### src/rtl/alu_arbiter_if.sv
// Bundle of requester handshakes and the ALU-facing bus for alu_arbiter.
// The slave modport is the arbiter's view; the master modport is the
// requester/ALU environment's view.
interface alu_arbiter_if #(
  parameter int NUM_REQ     = 4,
  parameter int WORD_SIZE   = 16,
  parameter int OPCODE_SIZE = 4
);
  logic [NUM_REQ-1:0]             req_valid;
  logic [NUM_REQ-1:0]             req_ready;
  logic [NUM_REQ*OPCODE_SIZE-1:0] req_opcode;
  logic [NUM_REQ*WORD_SIZE-1:0]   req_input1;
  logic [NUM_REQ*WORD_SIZE-1:0]   req_input2;
  logic [NUM_REQ-1:0]             resp_valid;
  logic [NUM_REQ-1:0]             resp_ready;
  logic [WORD_SIZE-1:0]           resp_data;
  logic [OPCODE_SIZE-1:0]         alu_opcode;
  logic [WORD_SIZE-1:0]           alu_input1;
  logic [WORD_SIZE-1:0]           alu_input2;
  logic                           alu_enable;
  logic [WORD_SIZE-1:0]           alu_out;

  modport slave (
    input  req_valid, req_opcode, req_input1, req_input2, resp_ready, alu_out,
    output req_ready, resp_valid, resp_data,
    output alu_opcode, alu_input1, alu_input2, alu_enable
  );

  modport master (
    output req_valid, req_opcode, req_input1, req_input2, resp_ready, alu_out,
    input  req_ready, resp_valid, resp_data,
    input  alu_opcode, alu_input1, alu_input2, alu_enable
  );
endinterface

### src/rtl/alu_arbiter.sv
// Round-robin arbiter sharing one registered ALU between NUM_REQ requesters.
// One operation is in flight at a time: IDLE -> ISSUE -> CAPTURE -> RESP.
module alu_arbiter #(
  parameter int NUM_REQ     = 4,
  parameter int WORD_SIZE   = 16,
  parameter int OPCODE_SIZE = 4
) (
  input  logic          clock,
  input  logic          reset,
  alu_arbiter_if.slave  bus,
  output logic          busy
);

  localparam int IDX_W = (NUM_REQ > 1) ? $clog2(NUM_REQ) : 1;
  // One extra bit so last_grant + k can exceed NUM_REQ before wrapping.
  localparam int CW    = IDX_W + 1;

  typedef enum logic [1:0] {
    IDLE    = 2'd0,
    ISSUE   = 2'd1,
    CAPTURE = 2'd2,
    RESP    = 2'd3
  } state_t;

  state_t                 state_reg, state_next;
  logic [IDX_W-1:0]       owner_reg;
  logic [IDX_W-1:0]       last_grant_reg;
  logic [OPCODE_SIZE-1:0] opcode_reg;
  logic [WORD_SIZE-1:0]   input1_reg;
  logic [WORD_SIZE-1:0]   input2_reg;
  logic [WORD_SIZE-1:0]   resp_data_reg;

  logic [IDX_W-1:0]       grant_idx;
  logic                   grant_found;
  logic [CW-1:0]          cand;
  logic [NUM_REQ-1:0]     ready_vec;

  logic [OPCODE_SIZE-1:0] opcode_arr [NUM_REQ];
  logic [WORD_SIZE-1:0]   input1_arr [NUM_REQ];
  logic [WORD_SIZE-1:0]   input2_arr [NUM_REQ];

  // Unpack the flattened request payloads and drive the one-hot response valid.
  generate
    for (genvar gi = 0; gi < NUM_REQ; gi++) begin : g_req
      localparam logic [IDX_W-1:0] GI_IDX = IDX_W'(gi);
      assign opcode_arr[gi]     = bus.req_opcode[gi*OPCODE_SIZE +: OPCODE_SIZE];
      assign input1_arr[gi]     = bus.req_input1[gi*WORD_SIZE +: WORD_SIZE];
      assign input2_arr[gi]     = bus.req_input2[gi*WORD_SIZE +: WORD_SIZE];
      assign bus.resp_valid[gi] = (state_reg == RESP) && (owner_reg == GI_IDX);
    end
  endgenerate

  // Round-robin pick: first valid requester after last_grant, wrapping around.
  always_comb begin
    grant_found = 1'b0;
    grant_idx   = '0;
    cand        = '0;
    for (int k = 1; k <= NUM_REQ; k++) begin
      cand = {1'b0, last_grant_reg} + CW'(k);
      if (cand >= CW'(NUM_REQ)) begin
        cand = cand - CW'(NUM_REQ);
      end
      if (!grant_found && bus.req_valid[cand[IDX_W-1:0]]) begin
        grant_found = 1'b1;
        grant_idx   = cand[IDX_W-1:0];
      end
    end
  end

  // Next-state logic and the accept strobe; a grant happens only in IDLE.
  always_comb begin
    state_next = state_reg;
    ready_vec  = '0;
    case (state_reg)
      IDLE: begin
        if (grant_found) begin
          ready_vec[grant_idx] = 1'b1;
          state_next           = ISSUE;
        end
      end
      ISSUE:   state_next = CAPTURE;
      CAPTURE: state_next = RESP;
      RESP: begin
        if (bus.resp_ready[owner_reg]) begin
          state_next = IDLE;
        end
      end
      default: state_next = IDLE;
    endcase
  end

  // State register.
  always_ff @(posedge clock or posedge reset) begin
    if (reset) begin
      state_reg <= IDLE;
    end else begin
      state_reg <= state_next;
    end
  end

  // Latch the winner's payload on accept and the ALU result in CAPTURE.
  always_ff @(posedge clock or posedge reset) begin
    if (reset) begin
      owner_reg      <= '0;
      last_grant_reg <= IDX_W'(NUM_REQ - 1);
      opcode_reg     <= '0;
      input1_reg     <= '0;
      input2_reg     <= '0;
      resp_data_reg  <= '0;
    end else begin
      if (state_reg == IDLE && grant_found) begin
        owner_reg      <= grant_idx;
        last_grant_reg <= grant_idx;
        opcode_reg     <= opcode_arr[grant_idx];
        input1_reg     <= input1_arr[grant_idx];
        input2_reg     <= input2_arr[grant_idx];
      end
      if (state_reg == CAPTURE) begin
        resp_data_reg <= bus.alu_out;
      end
    end
  end

  // Accept strobe is held low while reset is asserted so every output reads 0.
  assign bus.req_ready  = reset ? '0 : ready_vec;
  assign bus.resp_data  = resp_data_reg;
  // ALU inputs come straight from registers so they never glitch.
  assign bus.alu_opcode = opcode_reg;
  assign bus.alu_input1 = input1_reg;
  assign bus.alu_input2 = input2_reg;
  assign bus.alu_enable = (state_reg == ISSUE);
  assign busy           = (state_reg != IDLE);

endmodule

### src/flat_wrapper.sv
// flat-port wrapper written by rule: the top's interface ports become plain ports
module alu_arbiter_flat 
#(
  parameter int NUM_REQ     = 4,
  parameter int WORD_SIZE   = 16,
  parameter int OPCODE_SIZE = 4
)
  (clock, reset, busy, bus_req_valid, bus_req_opcode, bus_req_input1, bus_req_input2, bus_resp_ready, bus_alu_out, bus_req_ready, bus_resp_valid, bus_resp_data, bus_alu_opcode, bus_alu_input1, bus_alu_input2, bus_alu_enable);
  alu_arbiter_if #(.NUM_REQ(NUM_REQ), .WORD_SIZE(WORD_SIZE), .OPCODE_SIZE(OPCODE_SIZE)) bus_i ();
  input  logic clock;
  input  logic reset;
  output logic busy;
  input wire logic [$bits(bus_i.req_valid)-1:0] bus_req_valid;
  input wire logic [$bits(bus_i.req_opcode)-1:0] bus_req_opcode;
  input wire logic [$bits(bus_i.req_input1)-1:0] bus_req_input1;
  input wire logic [$bits(bus_i.req_input2)-1:0] bus_req_input2;
  input wire logic [$bits(bus_i.resp_ready)-1:0] bus_resp_ready;
  input wire logic [$bits(bus_i.alu_out)-1:0] bus_alu_out;
  output wire logic [$bits(bus_i.req_ready)-1:0] bus_req_ready;
  output wire logic [$bits(bus_i.resp_valid)-1:0] bus_resp_valid;
  output wire logic [$bits(bus_i.resp_data)-1:0] bus_resp_data;
  output wire logic [$bits(bus_i.alu_opcode)-1:0] bus_alu_opcode;
  output wire logic [$bits(bus_i.alu_input1)-1:0] bus_alu_input1;
  output wire logic [$bits(bus_i.alu_input2)-1:0] bus_alu_input2;
  output wire logic [$bits(bus_i.alu_enable)-1:0] bus_alu_enable;
  assign bus_i.req_valid = bus_req_valid;
  assign bus_i.req_opcode = bus_req_opcode;
  assign bus_i.req_input1 = bus_req_input1;
  assign bus_i.req_input2 = bus_req_input2;
  assign bus_i.resp_ready = bus_resp_ready;
  assign bus_i.alu_out = bus_alu_out;
  assign bus_req_ready = bus_i.req_ready;
  assign bus_resp_valid = bus_i.resp_valid;
  assign bus_resp_data = bus_i.resp_data;
  assign bus_alu_opcode = bus_i.alu_opcode;
  assign bus_alu_input1 = bus_i.alu_input1;
  assign bus_alu_input2 = bus_i.alu_input2;
  assign bus_alu_enable = bus_i.alu_enable;
  alu_arbiter #(.NUM_REQ(NUM_REQ), .WORD_SIZE(WORD_SIZE), .OPCODE_SIZE(OPCODE_SIZE)) u_core (.clock(clock), .reset(reset), .bus(bus_i), .busy(busy));
endmodule
### config.mk
export PLATFORM = ihp-sg13g2
export DESIGN_NAME = alu_arbiter_flat
export DESIGN_NICKNAME = d
export VERILOG_FILES = /design/src/rtl/alu_arbiter_if.sv /design/src/rtl/alu_arbiter.sv /design/src/flat_wrapper.sv
export SDC_FILE = /design/constraint.sdc
export NUM_CORES = 1
export LEC_CHECK = 0
export ABC_AREA = 0
export BUFFER_PORTS_ARGS = -buffer_cell sg13g2_buf_4
export CAP_MARGIN = 20
export CELL_PAD_IN_SITES_DETAIL_PLACEMENT = 1
export CELL_PAD_IN_SITES_GLOBAL_PLACEMENT = 2
export CORE_MARGIN = 18
export CORE_UTILIZATION = 29
export CTS_CLUSTER_DIAMETER = 40
export DETAILED_ROUTE_END_ITERATION = 8
export HOLD_SLACK_MARGIN = 0.12
export PLACE_DENSITY_LB_ADDON = 0.2
export SLEW_MARGIN = 0
export SYNTH_ARGS = -nofsm -noshare
export SYNTH_HDL_FRONTEND = slang
export SYNTH_SLANG_ARGS = --single-unit
### constraint.sdc
create_clock -name clock -period 2.1 [get_ports clock]
set_input_delay 0.42 -clock clock [delete_from_list [all_inputs] [get_ports clock]]
set_output_delay 0.42 -clock clock [all_outputs]
set_load 0.03 [all_outputs]
==> results of run 1 <==
-- placed cells by master (no fill, tap or decap), types with 2 or more instances in the layout --
cell type / Yosys / routed
or2_1: 4 / 4
a21oi_1: 57 / 57
dfrbpq_1: 58 / 58
o21ai_1: 44 / 44
nor2_1: 59 / 59
nor2_2: 2 / 2
buf_4: 6 / 232
nor3_1: 6 / 6
a22oi_1: 21 / 21
nor2b_2: 2 / 2
buf_1: 10 / 72
nand2b_2: 19 / 19
and3_1: 19 / 19
a221oi_1: 21 / 21
a21o_1: 36 / 36
nand2b_1: 23 / 23
and2_1: 40 / 40
mux2_1: 35 / 35
buf_2: 25 / 4
nand2_1: 26 / 26
buf_16: 3 / 16
nor2b_1: 4 / 4
inv_1: 7 / 13
-- final cells by class --
type / count / area share
flip-flops and latches: 58 / 0.2349
clock buffers: 17 / 0.06195
multi-input cells: 422 / 0.3721
clock inverters: 6 / 0.002700
inverters: 8 / 0.003750
repair buffers: 308 / 0.3246
-- critical path, cell delays in order, from the launching register on --
cell and delay (ps):
dfrbpq_1 230, buf_1 160, or2_1 150, a21oi_1 110
a21oi_1 60, nor4_1 150, buf_4 170
-- report_power, final --
group,internal (mW),total [mW],switching [mW]
Sequential,2.14,2.36,0.221
Clock,1.15,1.61,0.462
Combinational,1.48,3.11,1.63
-- logic make-up after synthesis --
kind of cell / count (synthesis)
AO/OA/AOI/OAI: 179
buffers and inverters: 60
flip-flops: 58
multiplexers: 36
AND/OR/NAND/NOR: 207
-- worst min-delay path by stage --
stage | start | to | slack (ps)
final | bus_alu_out[10] | u_core.bus.resp_data[10]$_DFFE_PP0P_ | 310
after CTS | bus_alu_out[7] | u_core.bus.resp_data[7]$_DFFE_PP0P_ | 290
after global routing | bus_alu_out[6] | u_core.bus.resp_data[6]$_DFFE_PP0P_ | 270
after global placement | u_core.bus.resp_data[0]$_DFFE_PP0P_ | u_core.bus.resp_data[0]$_DFFE_PP0P_ | 310
after floorplan | u_core.state_reg[0]$_DFFE_PP0P_ | u_core.state_reg[0]$_DFFE_PP0P_ | 300
after detailed placement | u_core.bus.resp_data[4]$_DFFE_PP0P_ | u_core.bus.resp_data[4]$_DFFE_PP0P_ | 310
-- stage by stage --
stage | std cells | instance area [sq um] | setup slack, ps | hold slack, ps
2_1_floorplan | 540 | 8099 | 372.7 | 300.3
5_1_grt | 819 | 12100 | 245.3 | 273.8
3_5_place_dp | 796 | 11310 | 260.8 | 312.1
6_report | 819 | 12100 | 353.4 | 312.1
3_3_place_gp | 796 | 11310 | 282.2 | 312.8
4_1_cts | 819 | 12100 | 308.6 | 293.5
-- per-layer routing --
| metal | share of wire | up-vias |
|---|---|---|
| Metal5 | 0 | - |
| Metal4 | 0.015 | 0 |
| Metal3 | 0.44 | 55 |
| Metal2 | 0.55 | 2183 |
| Metal1 | - | 2497 |
==> impl_metrics.yaml, run 1 <==
timing:
  drv_fanout: 1
  skew_ps: 6.477
  maxSlewViolCount: 0
  slew-limit-headroom: 0.8989
  finalSetupViolations: 0
  period_minus_slack_ps: 1747
  rsz0062_at_grt: "false"
  hold_viol: 0
  max_slew.worst_pin.slew_ps: 253.5
  post-route-period-util: 0.8317
  timing.setup.tns_ps: 0
  fmax_ghz: 0.5725
clocking:
  post-cts-setup-buffers: 0
  cts_buffer_depth: 2
  clk_pin_slew_ps: 30
  cts_resized: 0
  root_buffer: "buf_8"
  cts_sinks: 58
  cts_buffers: 17
  cts_hold_buffers: 0
  clkLatencyLatePin_ps: 300
  h-tree-depth: 4
  cts_tree: "built"
global_routing:
  metal4_usage: 0.0001076
  grt_pass1_vias: 5355
  grt_usage: 0.08893
  grt_pass1_wl_um: 40610
  antenna_found_initial: 0
  busiest_layer: "Metal2"
  globalRouteOverflowTotal: 0
  grt_max_degree: 17
  use_metal3: 0.1420
  use_metal2: 0.2227
logic_synthesis:
  yosys_warnings: 1
  synthCells: 540
  synth.top_cells.by_count: "nor2_1 (59), dfrbpq_1 (58), a21oi_1 (57)"
  synth_comb_area_leader: "simple AND/OR/NAND/NOR gates"
  synth_compound_area_frac: 0.2354
  ys_seq_area_frac: 0.3508
  yosysMostFrequentCell: "nor2_1"
  synth_top_cell_by_area: "dfrbpq_1"
  synth_area_leaders: "dfrbpq_1 (35%), mux2_1 (7.8%), a21oi_1 (6.4%), a21o_1 (5.6%), nor2_1 (5.3%)"
  ys.flop_type: "dfrbpq_1"
  syn-mean-instance-area_sq_um: 15.00
  mappedNetlistNets: 710
  synth_xor_area_frac: 0
  synth_top_area_frac: 0.3508
  synth_simple_gate_area_frac: 0.2373
  yosysUniqueCellTypes: 29
  ys_ff_latch: 58
  syn_area_sq_mm: 0.008099
  synth_mux_area_frac: 0.08312
route:
  post_drt_wl_per_cell_um: 33.45
  drtAntennaViolNets: 0
  wl_metal4_um: 405
  viasPerCell: 5.781
  wirelength_um: 27390
  wl_metal3_um: 11990
  wl_metal2_um: 15000
  route.detailed.drc: 0
  vias: 4735
  drt_iter0_markers: 228
  first_pass_iters: 4
run_status:
  status: "finished with violations"
  violations: "fanout limit"
die:
  io_pins: 232
  design.core.area_sq_mm: 0.02707
  die_w_um: 203.1
  rows: 43
  die_y_um: 203.1
  initial_utilization: 0.2992
  dieArea_sq_mm: 0.04126
  nWellTaps: 0
cells_and_area:
  register_area_sq_mm: 0.002841
  num-fill-cells: 1879
  multi_input_area_sq_mm: 0.004502
  diodes: 0
  final_nets: 985
  finish.utilization: 0.4468
  drive_above_1_share: 0.3394
  area_delta_synth_final_pct: 49.35
critical_path:
  reg2reg_depth: 8
  worstSetupEndpointType: "output port"
  ff2ff_setup_slack_ps: 510
  critical_path_arrival_ps: 1330
  cp-startpoint: "u_core.last_grant_reg[1]$_DFFE_PP1P_"
  crit_end: "bus_req_ready[1]"
  cp-start-kind: "flop"
  r2r-start: "u_core.last_grant_reg[1]$_DFFE_PP1P_"
  worstPathMaxFanout: 7
  cp.required_ps: 1680
  reg2reg_to: "u_core.bus.alu_input1[5]$_DFFE_PP0P_"
  path_class: "reg -> out"
placed_design:
  gp_congestion: 0.5854
  numPortBuffers: 231
  dpl.hpwl_um: 22940
power_and_ir_drop:
  leakage_nw: 969.7
  power.density_mw_per_mm2: 585.7
  ir_drop_mv: 11.79
  power_mw: 7.085
worst_hold_path:
  hp-class: "in -> reg"
  min_path_cells: 2
run:
  maxCapViolations: 0
Power figures use the tool's default switching activity.
==> inputs of run 2 (changes only) <==
- CORE_UTILIZATION: 29 -> 26
- clock period: 2.1 -> 1.5 ns (I/O delays scaled with it)
==> run 2 against run 1 <==
The flow still finishes with violations (fanout limit). Global-route usage down 0.51 points. Worst hold slack got worse by 120 ps. Clock skew is 4.8 ps higher.
==> impl_metrics.yaml, run 2 (synthesized netlist as in run 1, its figures left out) <==
critical_path:
  worstPathMaxFanout: 6
  cp.required_ps: 1690
  cp-start-kind: "flop"
  path_class: "reg -> reg"
  critical_path_arrival_ps: 1600
  worstSetupEndpointType: "flop"
cells_and_area:
  num-fill-cells: 2181
  diodes: 0
  register_area_sq_mm: 0.002845
  final_cells: 835
  final_nets: 1001
  layout_common_cells: "buf_4 (232), buf_1 (62), nor2_1 (59)"
  drive_above_1_share: 0.3737
  mostFrequentLayoutCell: "buf_4"
  area_delta_synth_final_pct: 53.11
  multi_input_area_sq_mm: 0.004536
power_and_ir_drop:
  intPower_mw: 6.846
  p_comb_frac: 0.451
  clock_power_share: 0.223
  leakage_nw: 1174
  power_mw: 10.14
  p_sw_mw: 3.292
  ir_drop_mv: 8.142
  power.density_mw_per_mm2: 817.6
  p_seq_frac: 0.326
  p_sw_frac: 0.3247
route:
  viasPerCell: 5.801
  wirelength_um: 28240
  drtAntennaViolNets: 0
  route.detailed.drc: 0
  drt_iter0_markers: 166
  post_drt_wl_per_cell_um: 33.82
  first_pass_iters: 6
  vias: 4844
timing:
  max_slew.worst_pin.slew_ps: 284.6
  skew_ps: 11.29
  finalSetupViolations: 0
  drv_fanout: 1
  period_minus_slack_ps: 1410
  post-route-period-util: 0.9402
  fmax_ghz: 0.7091
  rsz0062_at_grt: "true"
  slew-limit-headroom: 0.8865
  maxSlewViolCount: 0
  setup_slack_ps: 89.74
  hold_viol: 0
clocking:
  cts_tree: "built"
  clkLatencyLatePin_ps: 310
  root_buffer: "buf_8"
  h-tree-depth: 4
  cts_buffers: 17
  clk_pin_slew_ps: 30
  cts_hold_buffers: 0
  cts_sinks: 58
  cts_buffer_depth: 2
die:
  io_pins: 232
  die_y_um: 212.5
  design.core.area_sq_mm: 0.03063
  nWellTaps: 0
  dieArea_sq_mm: 0.04516
  rows: 46
  die_w_um: 212.5
  initial_utilization: 0.2644
placed_design:
  numPortBuffers: 231
  dpl.hpwl_um: 23690
  gp_congestion: 0.5697
  dp_slack_ps: -2.204
  dp_cells: 807
run:
  maxCapViolations: 0
global_routing:
  grt_usage: 0.08379
  antenna_found_initial: 0
  grt_max_degree: 17
  grt_pass1_wl_um: 41770
  grt_pass1_vias: 5548
  globalRouteOverflowTotal: 0
worst_hold_path:
  hp-class: "in -> reg"
run_status:
  violations: "fanout limit"
  status: "finished with violations"
run 2: cell types whose count changed in the layout (fill, tap and decap cells not counted), sizes merged:
cell  delta
buf     +16
run 2: power groups by stage:
stage / Sequential [mW] / Clock, mW / Combinational, mW
after floorplan: 3.78 / 0 / 2.37
after global placement: 3.30 / 0 / 4.44
after detailed placement: 3.33 / 0 / 4.52
after CTS: 3.31 / 2.29 / 4.59
after global routing: 3.37 / 2.38 / 4.97
final: 3.31 / 2.26 / 4.57
run 2: per-stage QoR:
| step | setup TNS [ps] | hold WS (ps) | cell area [sq um] | utilization |
|---|---|---|---|---|
| after global routing | -32.88 | 130.9 | 12400 | 0.4049 |
| final | 0 | 187.7 | 12400 | 0.4049 |
| after CTS | 0 | 148.3 | 12320 | 0.4021 |
| after global placement | 0 | 312.6 | 11480 | 0.3749 |
| after floorplan | 0 | 300.3 | 8101 | - |
| after detailed placement | -2.204 | 312.1 | 11480 | 0.3749 |
run 2: cell type report:
cell class / count / area share
clock buffer: 17 / 0.06042
inverter: 8 / 0.003804
multi-input combinational: 422 / 0.3658
clock inverter: 6 / 0.002634
sequential: 58 / 0.2294
timing repair buffer: 324 / 0.3380
run 2: critical path: stages, from the launching register on:
cell and delay [ps]:
dfrbpq_2 210, buf_1 110, mux2_1 190, a22oi_1 110, o21ai_1 140, buf_1 100
buf_1 170, mux2_1 180, a21o_1 90
run 2: path summary, 6_finish.rpt:
check,end,slack [ps],depth (start not counted),startpoint
min in group asynchronous,u_core.bus.alu_input1[5]$_DFFE_PP0P_,280,2,reset
max in group asynchronous,u_core.bus.resp_data[14]$_DFFE_PP0P_,790,4,reset
setup reg to reg,u_core.bus.alu_opcode[0]$_DFFE_PP0P_,90,8,u_core.last_grant_reg[1]$_DFFE_PP1P_
hold reg to reg,u_core.bus.resp_data[13]$_DFFE_PP0P_,320,1,u_core.bus.resp_data[13]$_DFFE_PP0P_
hold / removal,u_core.bus.resp_data[13]$_DFFE_PP0P_,190,2,bus_alu_out[13]
setup / recovery,u_core.bus.alu_opcode[0]$_DFFE_PP0P_,90,8,u_core.last_grant_reg[1]$_DFFE_PP1P_
run 2: timing repair:
| item | CTS | global route |
|---|---|---|
| resized for setup | 5 | 12 |
| pin swaps | 1 | 4 |
| setup endpoints to repair | 4 | 18 |
| setup buffers | 4 | 1 |
run 2: layer usage:
layer / vias to the layer above / share of wire / wire [um] / GRT usage
Metal2: 2270 / 0.54 / 15260 / 0.2077
Metal5: - / 0 / 0 / 0
Metal3: 45 / 0.45 / 12680 / 0.1352
Metal1: 2529 / - / - / -
Metal4: 0 / 0.011 / 303 / 0
==> inputs of run 3 (changes only) <==
- ABC_AREA: 0 -> 1
==> run 3 against run 2 <==
The run ends with fanout limit, setup timing unresolved. Worst hold slack better by 8.9 ps. Cell area rose by 4.8%. Final cell count rose by 3.0%. First-iteration DRC count up 34%. Flip-flop and latch count unchanged. Synthesized area decreased by 5.4%. Maximum frequency is 22% lower. Worst setup slack lost 390 ps. Largest cell class is now non-clock buffers. Via count fell by 6.6%. Die area decreased by 4.5%.
==> impl_metrics.yaml, run 3 <==
critical_path:
  cp.required_ps: 1200
  slowest_stage: "dfrbpq_2"
  crit_top_cell: "nand2_2"
  critical_path_arrival_ps: 1500
  cp-start-kind: "flop"
  worstSetupEndpointType: "output port"
  path_cells: "buf_8, inv_8, nand2_2, nand2_2, nor2_2, nand2_2, nand2_2, buf_2, nand2_2, nand2_2, nand2_2, buf_2, nor3_2, buf_8"
  crit_family: "simple AND/OR/NAND/NOR gates"
  worstPathMaxFanout: 8
  crit_path_max_incr_delay_ps: 220
  path_class: "reg -> out"
  cp_num_buf_inv: 5
  ff2ff_setup_slack_ps: -170
  r2r-start: "u_core.last_grant_reg[0]$_DFFE_PP1P_"
  cp-startpoint: "u_core.last_grant_reg[0]$_DFFE_PP1P_"
logic_synthesis:
  synthCells: 520
  syn-mean-instance-area_sq_um: 14.73
  synth.top_cells.by_count: "nand3_1 (139), dfrbpq_1 (58), nor2_1 (50)"
  yosysMostFrequentCell: "nand3_1"
  ys_seq_area_frac: 0.3710
  synth_top_cell_by_area: "dfrbpq_1"
  mappedNetlistNets: 690
  ys.flop_type: "dfrbpq_1"
  synth_top_area_frac: 0.3710
  yosysUniqueCellTypes: 28
  yosys_warnings: 1
  ys_ff_latch: 58
  synth_area_leaders: "dfrbpq_1 (37%), nand3_1 (16%), nor2_1 (4.7%), nor2_2 (4.7%), nor2b_2 (4.3%)"
  syn_area_sq_mm: 0.007659
global_routing:
  use_metal2: 0.1946
  use_metal3: 0.1347
  grt_pass1_vias: 5076
  grt_usage: 0.08099
  antenna_found_initial: 0
  busiest_layer: "Metal2"
  grt_max_degree: 17
  globalRouteOverflowTotal: 0
  metal4_usage: 0.0006195
  grt_pass1_wl_um: 38230
cells_and_area:
  mostFrequentLayoutCell: "buf_4"
  final_nets: 1026
  area_delta_synth_final_pct: 69.65
  drive_above_1_share: 0.5326
  layout_common_cells: "buf_4 (235), nand3_1 (139), buf_1 (60)"
  diodes: 0
  num-fill-cells: 2028
clocking:
  cts_sinks: 58
  cts_buffers: 17
  root_buffer: "buf_8"
  cts_buffer_depth: 2
  clkLatencyLatePin_ps: 300
  h-tree-depth: 4
  cts_tree: "built"
  clk_pin_slew_ps: 30
die:
  die_y_um: 207.6
  rows: 45
  die_w_um: 207.6
  dieArea_sq_mm: 0.04311
  initial_utilization: 0.2627
  nWellTaps: 0
  io_pins: 232
  design.core.area_sq_mm: 0.02915
timing:
  skew_ps: 17.41
  fmax_ghz: 0.5542
  post-route-period-util: 1.203
  slew-limit-headroom: 0.8946
  max_slew.worst_pin.slew_ps: 264.3
  period_minus_slack_ps: 1804
  maxSlewViolCount: 0
  finalSetupViolations: 40
  setup_slack_ps: -304.3
  rsz0062_at_grt: "true"
  hold_viol: 0
  drv_fanout: 1
  timing.setup.tns_ps: -6035
run_status:
  status: "finished with violations"
  violations: "fanout limit, setup timing"
placed_design:
  gp_congestion: 0.5764
  dpl.hpwl_um: 21740
  numPortBuffers: 231
route:
  drtAntennaViolNets: 0
  viasPerCell: 5.263
  first_pass_iters: 4
  wirelength_um: 25860
  vias: 4526
  drt_iter0_markers: 222
  route.detailed.drc: 0
  post_drt_wl_per_cell_um: 30.07
worst_hold_path:
  hold_start: "bus_alu_out[13]"
  hp-class: "in -> reg"
run:
  maxCapViolations: 0
[run 3: cell count changes in the layout (fill, tap and decap cells not counted), sizes merged, moves of 19 or more]
cell / previous run / this run
nand3: 1 / 139
and2: 40 / 0
and3: 19 / 0
a22oi: 21 / 0
a21oi: 57 / 26
nor2b: 6 / 52
a21o: 36 / 2
mux2: 35 / 16
a221oi: 21 / 0
nand2b: 42 / 9
nor2: 61 / 83
buf: 341 / 374
o21ai: 44 / 5
nand2: 26 / 59
[run 3: cells by family after synthesis]
group,synth area share
muxes,0.03791
buffers and inverters,0.1087
AOI/OAI and AO/OA,0.05567
and+or+nand+nor,0.4229
xor gates and xnor gates,0.003791
DFF,0.3710
[run 3: metrics by stage]
| step | area, sq um | setup WS [ps] | std cells | hold WS, ps | util |
|---|---|---|---|---|---|
| 2_1_floorplan | 7671 | -83.16 | 520 | 333.2 | - |
| 3_5_place_dp | 11500 | -210.6 | 812 | 304.7 | 0.3946 |
| 3_3_place_gp | 11500 | -117.1 | 812 | 302.6 | 0.3946 |
| 6_report | 12990 | -304.3 | 860 | 196.7 | 0.4458 |
| 5_1_grt | 12990 | -464.8 | 860 | 143.9 | 0.4458 |
| 4_1_cts | 12810 | -283.3 | 855 | 170.6 | 0.4395 |
[run 3: metal layers]
| metal | wire (um) | vias up |
|---|---|---|
| Metal3 | 12060 | 36 |
| Metal5 | 0 | - |
| Metal1 | - | 2452 |
| Metal4 | 171 | 0 |
| Metal2 | 13630 | 2038 |
[run 3: layout make-up]
cell class                 instances  area [sq um]  area share
timing repair buffer             357          5120      0.3941
clock inverter                     6         32.66    0.002514
inverter                          19         123.4    0.009496
sequential                        58          2845      0.2190
clock buffer                      17         749.3     0.05767
multi-input combinational        403          4122      0.3173
[run 3: worst register-to-register path, stage delays in order, from the launching register on]
cell and delay (ps):
dfrbpq_2 220, buf_8 90, inv_8 30, nand2_2 30, nand2_2 80, nor2_2 110
nand2_2 60, nand2_2 50, buf_2 80, nand2_2 40, nand2_2 40, nand2_2 70
buf_2 100, buf_1 90, buf_8 100, buf_8 90, nand3_1 40, nand3_1 100
nor2b_1 100, nor2_2 40
[run 3: timing repair]
| action | 4_1_cts | 5_1_grt |
|---|---|---|
| gates resized for setup | 58 | 29 |
| setup buffers | 26 | 6 |
| endpoints found under the setup margin | 40 | 44 |
| pin swaps | 13 | 14 |
| hold buffers | 0 | 0 |
[run 3: path summary, 6_finish.rpt]
path / endpoint / cells past startpoint
max in group asynchronous: u_core.bus.alu_input1[5]$_DFFE_PP0P_ / 4
worst max-delay path: bus_req_ready[3] / 14
worst max register to register: u_core.bus.alu_input2[1]$_DFFE_PP0P_ / 19
worst min register to register: u_core.bus.alu_opcode[2]$_DFFE_PP0P_ / 2
worst min-delay path: u_core.bus.resp_data[13]$_DFFE_PP0P_ / 2
min in group asynchronous: u_core.bus.resp_data[5]$_DFFE_PP0P_ / 2
Power of run 3 is not shown: default switching activity piles up to over one toggle a cycle in this logic, so the estimate is an artifact.
